File: src/rtl/conv_host_pkg.sv
// Shared state encoding and run-size helpers for the convolution host streamer.
// Pure definitions: no latency, no backpressure.
package conv_host_pkg;

   typedef enum logic [1:0] {
      IDLE  = 2'd0,
      FETCH = 2'd1,
      DRAIN = 2'd2,
      DONE  = 2'd3
   } state_t;

   localparam logic [1:0] MODE_ILLEGAL = 2'd3;

   // Map-dimension right shift per stride mode, two bits per mode; mode 3 never used.
   localparam logic [7:0] MODE_SHIFT = {2'd0, 2'd2, 2'd1, 2'd0};

   function automatic logic [1:0] mode_shift(input logic [1:0] mode);
      return MODE_SHIFT[{mode, 1'b0} +: 2];
   endfunction

   function automatic logic [31:0] calc_pos(input logic [1:0]  mode,
                                            input logic [31:0] map_w,
                                            input logic [31:0] map_h);
      logic [1:0] w_sh;
      w_sh = mode_shift(mode);
      return (map_w >> w_sh) * (map_h >> w_sh);
   endfunction

endpackage

File: src/rtl/conv_stream_fifo2.sv
// Two-entry FIFO between the source memory read port and the accelerator input bus.
// Head is combinational from storage; push and pop in one cycle leave the count unchanged.
module conv_stream_fifo2 #(
   parameter int WIDTH = 48
) (
   input  logic             clk,
   input  logic             rst_n,
   input  logic             i_push,
   input  logic [WIDTH-1:0] i_push_dat,
   input  logic             i_pop,
   output logic [WIDTH-1:0] o_head_dat,
   output logic             o_full,
   output logic             o_empty,
   output logic [1:0]       o_count
);

   logic [WIDTH-1:0] r_mem [2];
   logic             r_wr_ptr;
   logic             r_rd_ptr;
   logic [1:0]       r_count;
   logic             w_pop;

   assign w_pop = i_pop && (r_count != 2'd0);

   always_ff @(posedge clk or negedge rst_n) begin
      if (!rst_n) begin
         r_mem[0] <= '0;
         r_mem[1] <= '0;
         r_wr_ptr <= 1'b0;
         r_rd_ptr <= 1'b0;
         r_count  <= 2'd0;
      end else begin
         if (i_push) begin
            r_mem[r_wr_ptr] <= i_push_dat;
            r_wr_ptr        <= ~r_wr_ptr;
         end
         if (w_pop) begin
            r_rd_ptr <= ~r_rd_ptr;
         end
         case ({i_push, w_pop})
            2'b10:   r_count <= r_count + 2'd1;
            2'b01:   r_count <= r_count - 2'd1;
            default: r_count <= r_count;
         endcase
      end
   end

   assign o_head_dat = r_mem[r_rd_ptr];
   assign o_full     = (r_count == 2'd2);
   assign o_empty    = (r_count == 2'd0);
   assign o_count    = r_count;

   // The read-issue throttle upstream must make a push into a full FIFO impossible.
   a_no_overflow : assert property (@(posedge clk) disable iff (!rst_n)
      !(i_push && (r_count == 2'd2)));

endmodule

File: src/rtl/conv_host_streamer.sv
// Streams kernel then feature words from source memory to the accelerator and captures its output beats.
// Optional stall counter under CONV_HOST_PERF_CNT_EN; bus_data held until accepted, reads throttled to FIFO space.
module conv_host_streamer
   import conv_host_pkg::*;
#(
   parameter int FEATURE_MAP_WIDTH  = 128,
   parameter int FEATURE_MAP_HEIGHT = 128,
   parameter int BUS_WIDTH          = 48,
   parameter int KERNEL_BEATS       = 144,
   parameter int FEATURE_BEATS      = 6,
   parameter int SRC_ADDR_WIDTH     = 18
) (
   input  logic                                  clk,
   input  logic                                  arst_n_in,
   input  logic                                  start,
   input  logic [1:0]                            conv_stride_mode,
   output logic                                  busy,
   output logic                                  done,
   output logic                                  mem_re,
   output logic [SRC_ADDR_WIDTH-1:0]             mem_addr,
   input  logic [BUS_WIDTH-1:0]                  mem_rdata,
   output logic                                  bus_valid,
   input  logic                                  bus_ready,
   output logic [BUS_WIDTH-1:0]                  bus_data,
   input  logic                                  driving_busses,
   input  logic                                  output_valid,
   input  logic [$clog2(FEATURE_MAP_WIDTH)-1:0]  output_x,
   input  logic [$clog2(FEATURE_MAP_HEIGHT)-1:0] output_y,
   input  logic [BUS_WIDTH-1:0]                  output_data,
   output logic                                  res_we,
   output logic [$clog2(FEATURE_MAP_WIDTH)+$clog2(FEATURE_MAP_HEIGHT)+2:0] res_addr,
   output logic [BUS_WIDTH-1:0]                  res_wdata,
   output logic [31:0]                           stall_cycles
);

   localparam int XW     = $clog2(FEATURE_MAP_WIDTH);
   localparam int YW     = $clog2(FEATURE_MAP_HEIGHT);
   localparam int RES_AW = XW + YW + 3;

   localparam logic [SRC_ADDR_WIDTH-1:0] ADDR_ONE   = 1;
   localparam logic [2:0]                OBEAT_LAST = 3'(FEATURE_BEATS - 1);

   state_t                    r_state;
   state_t                    w_state_nxt;
   logic                      w_busy;
   logic                      w_done;

   logic [SRC_ADDR_WIDTH-1:0] r_rd_cnt;
   logic [31:0]               r_acc_cnt;
   logic [31:0]               r_out_cnt;
   logic [31:0]               r_total_in;
   logic [31:0]               r_total_out;
   logic                      r_inflight;
   logic [2:0]                r_obeat;

   logic                      r_res_we;
   logic [RES_AW-1:0]         r_res_addr;
   logic [BUS_WIDTH-1:0]      r_res_wdata;

   logic [31:0]               w_pos;
   logic                      w_start_ok;
   logic                      w_accept;
   logic                      w_capture;
   logic                      w_mem_re;
   logic                      w_bus_valid;
   logic [1:0]                w_occ;

   logic [BUS_WIDTH-1:0]      w_fifo_head;
   logic                      w_fifo_full;
   logic                      w_fifo_empty;
   logic [1:0]                w_fifo_count;

   assign w_pos      = calc_pos(conv_stride_mode, FEATURE_MAP_WIDTH, FEATURE_MAP_HEIGHT);
   assign w_start_ok = (r_state == IDLE) && start && (conv_stride_mode != MODE_ILLEGAL);

   // Reads already in flight count against FIFO space so a push never finds it full.
   assign w_occ       = w_fifo_count + {1'b0, r_inflight};
   assign w_mem_re    = (r_state == FETCH) && !w_fifo_full && (w_occ < 2'd2)
                        && (32'(r_rd_cnt) < r_total_in);
   assign w_bus_valid = !w_fifo_empty && !driving_busses;
   assign w_accept    = w_bus_valid && bus_ready;
   assign w_capture   = output_valid && ((r_state == FETCH) || (r_state == DRAIN));

   conv_stream_fifo2 #(
      .WIDTH      (BUS_WIDTH)
   ) u_fifo (
      .clk        (clk),
      .rst_n      (arst_n_in),
      .i_push     (r_inflight),
      .i_push_dat (mem_rdata),
      .i_pop      (w_accept),
      .o_head_dat (w_fifo_head),
      .o_full     (w_fifo_full),
      .o_empty    (w_fifo_empty),
      .o_count    (w_fifo_count)
   );

   always_ff @(posedge clk or negedge arst_n_in) begin
      if (!arst_n_in) begin
         r_state <= IDLE;
      end else begin
         r_state <= w_state_nxt;
      end
   end

   always_comb begin
      w_state_nxt = r_state;
      w_busy      = 1'b1;
      w_done      = 1'b0;
      case (r_state)
         IDLE: begin
            w_busy = 1'b0;
            if (w_start_ok) begin
               w_state_nxt = FETCH;
            end
         end
         FETCH: begin
            if (w_accept && (r_acc_cnt == r_total_in - 32'd1)) begin
               w_state_nxt = DRAIN;
            end
         end
         DRAIN: begin
            if (r_out_cnt >= r_total_out) begin
               w_state_nxt = DONE;
            end
         end
         DONE: begin
            w_done      = 1'b1;
            w_state_nxt = IDLE;
         end
         default: begin
            w_busy      = 1'b0;
            w_state_nxt = IDLE;
         end
      endcase
   end

   always_ff @(posedge clk or negedge arst_n_in) begin
      if (!arst_n_in) begin
         r_rd_cnt    <= '0;
         r_acc_cnt   <= '0;
         r_out_cnt   <= '0;
         r_total_in  <= '0;
         r_total_out <= '0;
         r_inflight  <= 1'b0;
         r_obeat     <= '0;
      end else begin
         r_inflight <= w_mem_re;
         if (w_start_ok) begin
            r_total_out <= w_pos * 32'(FEATURE_BEATS);
            r_total_in  <= 32'(KERNEL_BEATS) + w_pos * 32'(FEATURE_BEATS);
            r_rd_cnt    <= '0;
            r_acc_cnt   <= '0;
            r_out_cnt   <= '0;
            r_obeat     <= '0;
         end else begin
            if (w_mem_re) begin
               r_rd_cnt <= r_rd_cnt + ADDR_ONE;
            end
            if (w_accept) begin
               r_acc_cnt <= r_acc_cnt + 32'd1;
            end
            if (w_capture) begin
               r_out_cnt <= r_out_cnt + 32'd1;
               r_obeat   <= (r_obeat == OBEAT_LAST) ? 3'd0 : r_obeat + 3'd1;
            end
         end
      end
   end

   always_ff @(posedge clk or negedge arst_n_in) begin
      if (!arst_n_in) begin
         r_res_we    <= 1'b0;
         r_res_addr  <= '0;
         r_res_wdata <= '0;
      end else begin
         r_res_we <= w_capture;
         if (w_capture) begin
            r_res_addr  <= {output_y, output_x, r_obeat};
            r_res_wdata <= output_data;
         end
      end
   end

`ifdef CONV_HOST_PERF_CNT_EN
   logic [31:0] r_stall;

   always_ff @(posedge clk or negedge arst_n_in) begin
      if (!arst_n_in) begin
         r_stall <= '0;
      end else if (w_start_ok) begin
         r_stall <= '0;
      end else if ((r_state == FETCH) && w_bus_valid && !bus_ready && (r_stall != '1)) begin
         r_stall <= r_stall + 32'd1;
      end
   end

   assign stall_cycles = r_stall;
`else
   assign stall_cycles = 32'd0;
`endif

   assign busy      = w_busy;
   assign done      = w_done;
   assign mem_re    = w_mem_re;
   assign mem_addr  = r_rd_cnt;
   assign bus_valid = w_bus_valid;
   assign bus_data  = w_fifo_head;
   assign res_we    = r_res_we;
   assign res_addr  = r_res_addr;
   assign res_wdata = r_res_wdata;

endmodule

File: config.mk
export PLATFORM = asap7
export DESIGN_NAME = conv_host_streamer
export DESIGN_NICKNAME = d
export VERILOG_FILES = /design/src/rtl/conv_host_pkg.sv /design/src/rtl/conv_stream_fifo2.sv /design/src/rtl/conv_host_streamer.sv
export SDC_FILE = /design/constraint.sdc
export NUM_CORES = 1
export LEC_CHECK = 0
export BUFFER_PORTS_ARGS = -buffer_cell BUFx2_ASAP7_75t_R
export CORE_UTILIZATION = 30
export CORNER = BC
export CTS_BUF_LIST = BUFx8_ASAP7_75t_R
export DETAILED_ROUTE_END_ITERATION = 10
export SYNTH_ARGS = -nofsm -noshare
export SYNTH_HDL_FRONTEND = slang
export SYNTH_HIERARCHICAL = 1
export SYNTH_MINIMUM_KEEP_SIZE = 0
export SYNTH_SLANG_ARGS = --single-unit
File: constraint.sdc
# times in ps, capacitances in fF
create_clock -name clk -period 570 [get_ports clk]
set_clock_uncertainty 10 [all_clocks]
set_input_delay 57 -clock clk [delete_from_list [all_inputs] [get_ports clk]]
set_output_delay 57 -clock clk [all_outputs]
set_load 1 [all_outputs]
==> impl_metrics.yaml, run 1 <==
status:
  outcome: "finished clean"
timing:
  max_clock_freq_mhz: 2530
  rsz0062_at_grt: "no"
  slew-limit-headroom_pct: 18.9
  timing_hold_violations_final: 0
  setup-tns-final_ps: 0
  timing.final.crit_period_ps: 396
  worst_slew_pin_slew_ps: 259
  slew_violations: 0
  final.period_utilization_pct: 69.4
  setup_viol: 0
  fin_worst_hold_slack_ps: 5.04
logic_synthesis:
  avgSynthCellArea_um2: 0.145
  synth-simple-area-share_pct: 21.5
  netlist_instances: 1330
  post_synth_instance_area_um2: 192
  synth_compound_area_share_pct: 15.6
  ys_seq_elements: 258
  synth-warning-count: 33
  postSynth.asyncResetShare_pct: 100
  synth.distinct_cells: 45
  synthAdderAreaFrac_pct: 0.136
  post_synth_xor_area_fraction_pct: 3.01
  synth-main-ff-cell: "DFFASRHQNx1_ASAP7_75t_R"
  yosysSeqAreaShare_pct: 50.9
  synth_comb_area_leader: "simple AND/OR/NAND/NOR gates"
cells_and_area:
  ant_diodes: 0
  multi_input_comb_area_um2: 77.4
  finish.instance_area_um2: 234
  fin_cells: 2112
  sequential_standard_cell_area_um2: 97.8
  layout.cells.most_common: "BUFx2_ASAP7_75t_R"
  mostFrequentLayoutCells: "308 x BUFx2_ASAP7_75t_R, 258 x DFFASRHQNx1_ASAP7_75t_R, 258 x TIEHIx1_ASAP7_75t_R, 170 x INVx1_ASAP7_75t_R, 149 x AND3x1_ASAP7_75t_R"
  nFillCells: 3095
  nets: 1976
  layout-drive-gt1-share_pct: 31.3
  post-route-util_pct: 36.9
  synthToLayoutAreaGrowth_pct: 21.7
critical_path:
  end_kind: "primary output"
  worstPathMaxFanout: 50
  crit_arrival_ps: 329
  worstRegToRegCells: 5
  required_time_at_the_worst_slack_endpoint_ps: 503
  startpoint_type: "register"
  critPathKind: "register to primary output"
run:
  maxCapViolations: 0
clocking:
  clk_latency_ps: 63
  cts_inserted_buffers: 34
  cts_max_level: 2
  post_cts_resized: 0
  cts.sinks: 258
  number_of_buffers_on_the_longest_clock_path: 3
  clk_pin_slew_ps: 12
  clk_root_buffer_cell: "BUFx8_ASAP7_75t_R"
  cts_tree: "built"
grt:
  m3_grt_util_pct: 14.4
  grt_remaining_overflow: 0
  via_count_of_the_first_global_routing_pass: 13119
  wire_length_of_the_first_global_routing_pass_um: 6910
  grt-busiest-layer: "M2"
  grt_start_max_net_pins: 124
  grt_use_m4_pct: 2.22
  global_route.usage.total_pct: 7.12
  grt_util_m2_pct: 16.2
drt:
  routed-wl-m3_um: 2170
  num_vias: 14023
  post_drt_via_cell_ratio: 6.64
  firstDrtPassIters: 4
  wl_m2_um: 1700
  drt.antenna.violating_nets: 0
  detail_route.wirelength_um: 4520
  detailed_routed_wire_length_on_m4_um: 396
  drtIter0Drc: 269
  post_drt_wl_per_cell_um: 2.14
  detail_route.drc_violations: 0
power:
  power.density_nw_per_um2: 13100
  clkPwrFrac_pct: 19.9
  comb_power_share_pct: 42.4
  power_frac_seq_pct: 37.7
  irDropWorstVdd_mv: 4.12
  p_leak_uw: 0.111
  power.switching_uw: 1070
  power.internal_uw: 2000
  netSwitchingFraction_pct: 34.9
floorplanning:
  core_area_um2: 635
  initial_utilization_pct: 30.3
  die_height_um: 27.3
  rows: 93
  io_pins: 286
  dieArea_um2: 746
  die-width_um: 27.3
placed_design:
  placement.cell_area_um2: 221
  hpwl_um: 3060
  dpl.cell_count: 1999
  io_buffers: 253
  gp_routability_congestion: 0.558
worst_hold_path:
  worstHoldPathCells: 3
  min-delay-path-class: "input port to register"
logic make-up (layout without fill, tap and decap cells):
| group | count (synthesis) | after routing |
|---|---|---|
| simple gates | 452 | 452 |
| compound gates | 302 | 302 |
| buf+inv | 277 | 539 |
| flops | 258 | 258 |
| xor+xnor | 36 | 36 |
| other cells | 3 | 290 |
| fa+ha+maj | 2 | 2 |
final timing paths:
kind	startpoint	to	slack (ps)
worst max-delay path	u_fifo/r_rd_ptr	bus_data[3]	174
worst min-delay path	output_data[37]	res_wdata[37]	5
worst max register to register	r_inflight	u_fifo/r_mem[58]	254
worst min register to register	mem_addr[16]	mem_addr[16]	33
max in group asynchronous	arst_n_in	res_wdata[12]	392
min in group asynchronous	arst_n_in	u_fifo/r_mem[14]	9
Yosys cell counts (3+ instances only):
cell type	n	area (um2)
AND2x2_ASAP7_75t_R	31	2.71
AND4x1_ASAP7_75t_R	8	0.816
BUFx4f_ASAP7_75t_R	3	0.350
AO21x1_ASAP7_75t_R	141	12.3
XOR2x2_ASAP7_75t_R	26	4.17
AND5x1_ASAP7_75t_R	6	0.700
AND2x4_ASAP7_75t_R	4	0.583
DFFASRHQNx1_ASAP7_75t_R	258	97.8
OR4x1_ASAP7_75t_R	18	1.84
OR3x1_ASAP7_75t_R	40	3.50
BUFx12f_ASAP7_75t_R	5	1.31
BUFx3_ASAP7_75t_R	10	0.875
OA21x2_ASAP7_75t_R	67	6.84
OAI22x1_ASAP7_75t_R	3	0.437
OA211x2_ASAP7_75t_R	12	1.40
BUFx2_ASAP7_75t_R	92	6.71
NAND2x1_ASAP7_75t_R	84	7.35
XNOR2x2_ASAP7_75t_R	9	1.44
INVx1_ASAP7_75t_R	161	7.04
OAI21x1_ASAP7_75t_R	23	2.68
AOI21x1_ASAP7_75t_R	6	0.700
AO21x2_ASAP7_75t_R	40	4.08
OR2x2_ASAP7_75t_R	19	1.66
AND3x1_ASAP7_75t_R	149	13.0
NOR2x1_ASAP7_75t_R	65	5.69
BUFx6f_ASAP7_75t_R	4	0.583
OR5x1_ASAP7_75t_R	20	2.33
metrics by stage:
step | power, uW | setup WS, ps
after floorplan | 2220 | 298
after global placement | 2440 | 247
after detailed placement | 2460 | 236
after CTS | 3080 | 176
after global routing | 3180 | 162
final | 3070 | 174
cell type report:
cell class / instances / area share, %
clock buffer: 44 / 3.29
clock inverter: 13 / 0.305
inverter: 163 / 3.07
multi-input combinational: 792 / 33.1
sequential: 258 / 41.8
tap: 233 / 2.90
tie: 290 / 5.42
timing repair buffer: 319 / 10.1
sequential cells by signal, indices dropped and copies added, names as in the netlist, 2 cells and up:
name            cells
r_state             2
u_fifo/o_count      2
res_wdata          48
u_fifo/r_mem       96
r_obeat             3
res_addr           17
mem_addr           18
r_out_cnt          32
r_acc_cnt          32
r_total_out         3
routing by layer:
metal	vias to the layer above	share of wire, %
M1	5156	-
M2	7818	38
M3	791	48
M4	256	8.8
M5	2	5.6
M6	0	0.022
M7	-	0
power by group through the flow:
stage | registers [uW] | logic [uW] | clock network [uW]
2_1_floorplan | 1120 | 1100 | 0
3_3_place_gp | 1170 | 1280 | 0
3_5_place_dp | 1170 | 1290 | 0
4_1_cts | 1160 | 1300 | 623
5_1_grt | 1170 | 1360 | 647
6_report | 1160 | 1300 | 612
what timing repair did:
item,in CTS,in global routing
hold buffers,55,1
setup buffers,0,0
hold endpoints to repair,55,1
critical path, stage by stage (launching register included):
cell	delay [ps]
DFFASRHQNx1_ASAP7_75t_R	117
BUFx6f_ASAP7_75t_R	44
NAND2x1_ASAP7_75t_R	29
OA21x2_ASAP7_75t_R	19
BUFx2_ASAP7_75t_R	15
No activity file was read; power rests on OpenSTA's default activity.
==> inputs of run 2 (changes only) <==
Settings changed: ABC_AREA from default to 1.
Clock period 570 ps to 370 ps, I/O delays scaled along.
==> run 2 against run 1 <==
Compared with the run above: clock power increased by 50%; wire length is 11% higher; global-route usage up 0.14 points; count of clock-buffer cells in the layout is 3 lower; cell area rose by 18%; largest power group unchanged; highest routed layer is now M5.
==> impl_metrics.yaml, run 2 <==
timing:
  max_clock_freq_mhz: 3080
  setup_slack_ps: 44.9
  slew_violations: 0
  setup-tns-final_ps: 0
  timing.final.crit_period_ps: 325
  worst_slew_pin_slew_ps: 202
  timing_hold_violations_final: 0
  setup_viol: 0
  final.period_utilization_pct: 87.9
  slew-limit-headroom_pct: 36.8
  rsz0062_at_grt: "no"
grt:
  grt_remaining_overflow: 0
  grt_start_max_net_pins: 71
  global_route.usage.total_pct: 7.27
  wire_length_of_the_first_global_routing_pass_um: 7930
  via_count_of_the_first_global_routing_pass: 15727
logic_synthesis:
  postSynth.asyncResetShare_pct: 100
  netlist_instances: 1551
  post_synth_xor_area_fraction_pct: 1.68
  synth.distinct_cells: 44
  synth-simple-area-share_pct: 26.3
  synth.top_cells.by_area: "DFFASRHQNx1_ASAP7_75t_R 46%, NOR2x1_ASAP7_75t_R 9.4%, AO21x1_ASAP7_75t_R 7.9%, AND3x1_ASAP7_75t_R 4.8%, INVx1_ASAP7_75t_R 4.5%"
  yosysSeqAreaShare_pct: 45.9
  synth-warning-count: 33
  synth-main-ff-cell: "DFFASRHQNx1_ASAP7_75t_R"
  ys_seq_elements: 258
  synth.top_cells.by_count: "258 x DFFASRHQNx1_ASAP7_75t_R, 229 x NOR2x1_ASAP7_75t_R, 217 x INVx1_ASAP7_75t_R"
  synth_compound_area_share_pct: 16.4
  post_synth_instance_area_um2: 213
  synthAdderAreaFrac_pct: 0.185
  synth.most_common_cell: "DFFASRHQNx1_ASAP7_75t_R"
  synth_comb_area_leader: "simple AND/OR/NAND/NOR gates"
  synth_area_leader_cell: "DFFASRHQNx1_ASAP7_75t_R"
  netlist.area_leader.share_pct: 45.9
  avgSynthCellArea_um2: 0.137
power:
  power.switching_uw: 1950
  power.density_nw_per_um2: 18300
  power.internal_uw: 3090
  comb_power_share_pct: 46.6
  netSwitchingFraction_pct: 38.7
  power_frac_seq_pct: 35.3
  irDropWorstVdd_mv: 6.25
  p_leak_uw: 0.130
  clkPwrFrac_pct: 18.2
drt:
  num_vias: 16402
  post_drt_wl_per_cell_um: 1.91
  post_drt_via_cell_ratio: 6.24
  detail_route.wirelength_um: 5020
  firstDrtPassIters: 4
  detail_route.drc_violations: 0
  drt.antenna.violating_nets: 0
  drtIter0Drc: 405
cells_and_area:
  nFillCells: 3396
  sequential_standard_cell_area_um2: 97.8
  layout.cells.most_common: "BUFx2_ASAP7_75t_R"
  largest_register_ff_count: 96
  synthToLayoutAreaGrowth_pct: 29.1
  nets: 2480
  multi_input_comb_area_um2: 94.9
  largest-register: "u_fifo/r_mem"
  fin_cells: 2628
  ant_diodes: 0
  mostFrequentLayoutCells: "569 x BUFx2_ASAP7_75t_R, 258 x DFFASRHQNx1_ASAP7_75t_R, 258 x TIEHIx1_ASAP7_75t_R, 229 x NOR2x1_ASAP7_75t_R, 227 x INVx1_ASAP7_75t_R"
  finish.instance_area_um2: 275
  layout-drive-gt1-share_pct: 32.3
critical_path:
  startpoint_type: "register"
  worstRegToRegCells: 10
  timing.rr.start: "r_total_out[14]"
  crit_arrival_ps: 278
  end_kind: "primary output"
  reg2reg_slack_ps: 83
  r2r-end: "mem_addr[3]"
  critPathKind: "register to primary output"
  worstPathMaxFanout: 10
  required_time_at_the_worst_slack_endpoint_ps: 323
worst_hold_path:
  min-delay-path-class: "input port to async pin"
floorplanning:
  dieArea_um2: 821
  core_area_um2: 704
  die-width_um: 28.7
  initial_utilization_pct: 30.2
  die_height_um: 28.7
  io_pins: 286
  rows: 98
placed_design:
  placement.cell_area_um2: 244
  detailedPlace.worstSlack_ps: 87.3
  dpl.cell_count: 2254
  hpwl_um: 3470
  io_buffers: 253
  gp_routability_congestion: 0.541
clocking:
  clk_latency_ps: 63
  cts_inserted_buffers: 35
  post_cts_resized: 0
  number_of_buffers_on_the_longest_clock_path: 3
  clk_pin_slew_ps: 11
  post-cts-setup-buffers: 0
  cts.sinks: 258
  cts_max_level: 2
  cts_tree: "built"
  clk_root_buffer_cell: "BUFx8_ASAP7_75t_R"
status:
  outcome: "finished clean"
run:
  maxCapViolations: 0
[run 2: changes by cell type after synthesis, sizes merged, moves of 18 or more]
cell	change
NOR2	+166
AOI21	+73
INV	+73
OA21	-55
NAND2	+39
OR3	-39
AND3	-33
NAND3	+28
OR5	-18
[run 2: area by class of cell]
class	instances	area share, %
sequential	258	35.6
inverter	236	3.89
clock buffer	41	2.61
multi-input combinational	950	34.5
timing repair buffer	591	15.9
tie	290	4.61
clock inverter	16	0.318
tap	246	2.61
[run 2: stage by stage]
step	hold slack, ps	utilization [%]	power [uW]
6_report	4.69	39.0	5040
3_3_place_gp	29.0	34.6	4020
5_1_grt	0.204	39.0	5230
3_5_place_dp	29.3	34.6	4040
2_1_floorplan	10.1	-	3560
4_1_cts	0.0325	39.0	5060
[run 2: power groups by stage]
stage	Sequential, uW	Combinational [uW]	Clock (uW)
after floorplan	1750	1800	0
after global placement	1790	2230	0
after detailed placement	1800	2250	0
after CTS	1780	2350	935
after global routing	1800	2460	972
final	1780	2350	915
[run 2: worst max-delay path: stages (launching register included)]
cell	delay, ps
DFFASRHQNx1_ASAP7_75t_R	74
XNOR2x1_ASAP7_75t_R	30
NAND3x2_ASAP7_75t_R	17
NOR2x2_ASAP7_75t_R	13
NAND3x1_ASAP7_75t_R	16
AOI21x1_ASAP7_75t_R	15
NOR2x1_ASAP7_75t_R	26
BUFx2_ASAP7_75t_R	21
[run 2: what timing repair did]
item | in CTS | in global routing
endpoints found under the hold margin | 216 | 0
hold buffers | 317 | 0
setup endpoints to repair | 0 | 0
[run 2: cells by family after synthesis]
group	after synthesis
and+or+nand+nor	583
AOI/OAI and AO/OA	342
buffers and inverters	340
DFF	258
xor gates and xnor gates	22
adders and majority gates	3
other	3
[run 2: routing by layer]
| metal | share of wire (%) | wire [um] | global-route usage [%] |
|---|---|---|---|
| M2 | 37 | 1880 | 16.0 |
| M3 | 49 | 2450 | 14.9 |
| M4 | 8.0 | 404 | 2.21 |
| M5 | 5.8 | 289 | 2.41 |
| M6 | 0 | 0 | 0 |
| M7 | 0 | 0 | 0 |
[run 2: worst max path at each step]
stage	cells after the start	to	slack [ps]	from
floorplan	11	mem_addr[12]	136	mem_addr[15]
global placement	10	mem_addr[3]	88	r_total_out[14]
detailed placement	10	mem_addr[3]	87	r_total_out[14]
CTS	7	mem_re	40	r_total_out[14]
global route	7	mem_re	34	r_total_out[14]
finish	7	mem_re	45	r_total_out[14]
==> inputs of run 3 (changes only) <==
Settings changed: CELL_PAD_IN_SITES_DETAIL_PLACEMENT from default to 1, CELL_PAD_IN_SITES_GLOBAL_PLACEMENT from default to 1, GPL_TIMING_DRIVEN from default to 1, PLACE_DENSITY_LB_ADDON from default to 0.1.
==> run 3 against run 2 <==
Compared with the run above: clock power rose by 2%; setup slack worse by 14 ps; register-to-register slack better by 9.7 ps; maximum frequency decreased by 4.2%; combinational power about the same; die area is the same; flip-flop and latch count is the same; first-iteration DRC count shrank 41%; sequential share of layout area is 0.13 points lower; critical path depth unchanged; via count fell by 0.66%; critical endpoint unchanged; largest power group unchanged.
==> impl_metrics.yaml, run 3 (synthesis gave the netlist of run 2 again) <==
status:
  outcome: "finished clean"
clocking:
  clk_pin_slew_ps: 12
  number_of_buffers_on_the_longest_clock_path: 3
  clk_root_buffer_cell: "BUFx8_ASAP7_75t_R"
  post-cts-setup-buffers: 0
  clk_latency_ps: 63
  cts_inserted_buffers: 35
  cts_max_level: 2
  cts_tree: "built"
  cts.sinks: 258
drt:
  firstDrtPassIters: 4
  post_drt_via_cell_ratio: 6.17
  detail_route.drc_violations: 0
  drt.antenna.violating_nets: 0
  drtIter0Drc: 237
  detail_route.wirelength_um: 5570
  post_drt_wl_per_cell_um: 2.11
  num_vias: 16293
grt:
  grt_remaining_overflow: 0
  wire_length_of_the_first_global_routing_pass_um: 8670
  grt-busiest-layer: "M2"
  via_count_of_the_first_global_routing_pass: 15960
  grt_util_m2_pct: 18.8
  grt_start_max_net_pins: 72
  global_route.usage.total_pct: 8.10
  grt_use_m4_pct: 1.86
  m3_grt_util_pct: 16.6
placed_design:
  hpwl_um: 3820
  gp_routability_congestion: 0.542
  detailedPlace.worstSlack_ps: 75.9
  io_buffers: 253
  dpl.cell_count: 2253
  placement.cell_area_um2: 244
timing:
  worst_slew_pin_slew_ps: 219
  slew-limit-headroom_pct: 31.6
  setup-tns-final_ps: 0
  fin_worst_hold_slack_ps: 4.77
  rsz0062_at_grt: "no"
  timing.final.crit_period_ps: 339
  setup_slack_ps: 30.7
  final.period_utilization_pct: 91.7
  timing_hold_violations_final: 0
  slew_violations: 0
  max_clock_freq_mhz: 2950
  setup_viol: 0
critical_path:
  timing.rr.start: "r_total_out[14]"
  crit_arrival_ps: 292
  critPathKind: "register to primary output"
  worst_path_most_repeated_cell: "NOR2x2_ASAP7_75t_R"
  startpoint_type: "register"
  r2r-end: "mem_addr[1]"
  crit_path_max_incr_delay_ps: 74
  worstRegToRegCells: 10
  reg2reg_slack_ps: 93
  critical-path-slowest-cell: "DFFASRHQNx1_ASAP7_75t_R"
  crit_path_cell_trace: "XNOR2x1, NAND3x2, NOR2x2, NAND3x1, AOI21x1, NOR2x2, BUFx2"
  crit_family: "simple AND/OR/NAND/NOR gates"
  end_kind: "primary output"
  worst-path-buf-inv: 1
  worstPathMaxFanout: 12
  required_time_at_the_worst_slack_endpoint_ps: 323
floorplanning:
  die-width_um: 28.7
  dieArea_um2: 821
  core_area_um2: 704
  initial_utilization_pct: 30.2
  rows: 98
  io_pins: 286
  die_height_um: 28.7
cells_and_area:
  layout-drive-gt1-share_pct: 32.5
  ant_diodes: 0
  nets: 2489
  nFillCells: 4608
  largest_register_ff_count: 96
  layout.cells.most_common: "BUFx2_ASAP7_75t_R"
  synthToLayoutAreaGrowth_pct: 29.5
  mostFrequentLayoutCells: "579 x BUFx2_ASAP7_75t_R, 258 x DFFASRHQNx1_ASAP7_75t_R, 258 x TIEHIx1_ASAP7_75t_R, 232 x INVx1_ASAP7_75t_R, 228 x NOR2x1_ASAP7_75t_R"
  largest-register: "u_fifo/r_mem"
  finish.instance_area_um2: 276
  fin_cells: 2640
power:
  p_leak_uw: 0.131
  irDropWorstVdd_mv: 5.65
  power.density_nw_per_um2: 18400
run:
  maxCapViolations: 0
worst_hold_path:
  min-delay-path-class: "input port to async pin"
-- run 3: cell count changes in the layout (fill, tap and decap cells not counted), sizes merged --
| cell | before | now |
|---|---|---|
| INV | 252 | 254 |
| BUF | 632 | 642 |
-- run 3: timing repair --
item,CTS,global route
hold buffers,327,0
resized for setup,0,1
endpoints found under the setup margin,0,1
endpoints found under the hold margin,220,0
-- run 3: layout make-up --
class / instances / area [um2] / area share, %
inverters: 236 / 10.7 / 3.88
clock buffers: 42 / 7.35 / 2.66
repair buffers: 600 / 44.4 / 16.1
multi-input cells: 950 / 95.0 / 34.4
tie cells: 290 / 12.7 / 4.60
well taps: 246 / 7.17 / 2.60
clock inverters: 18 / 0.904 / 0.327
flip-flops and latches: 258 / 97.8 / 35.4
-- run 3: layer usage --
metal | up-vias | routed length, um | part of all wire [%]
M1 | 6274 | - | -
M2 | 9158 | 2300 | 41
M3 | 619 | 2710 | 49
M4 | 234 | 310 | 5.6
M5 | 4 | 246 | 4.4
M6 | 4 | 0 | 0
M7 | - | 0 | 0
-- run 3: worst max-delay path by stage --
stage                     slack (ps)       startpoint  depth (start not counted)            to
after floorplan                  136     mem_addr[15]                         11  mem_addr[12]
after global placement            78  r_total_out[14]                          7        mem_re
after detailed placement          76  r_total_out[14]                          7        mem_re
after CTS                          6  r_total_out[14]                          7        mem_re
after global routing              17  r_total_out[14]                          7        mem_re
final                             31  r_total_out[14]                          7        mem_re
-- run 3: report_power, final --
group          switching (uW)  internal (uW)
Sequential                295           1480
Clock                     409            524
Combinational            1270           1100
-- run 3: stage by stage --
| step | total power (uW) | util, % |
|---|---|---|
| after CTS | 5130 | 39.2 |
| after global routing | 5300 | 39.2 |
| after detailed placement | 4080 | 34.6 |
| after floorplan | 3560 | - |
| after global placement | 4070 | 34.6 |
| final | 5080 | 39.2 |
-- run 3: worst min-delay path, delay by kind of cell --
family / cells / cell delay [ps]
buffers and inverters: 3 / 60
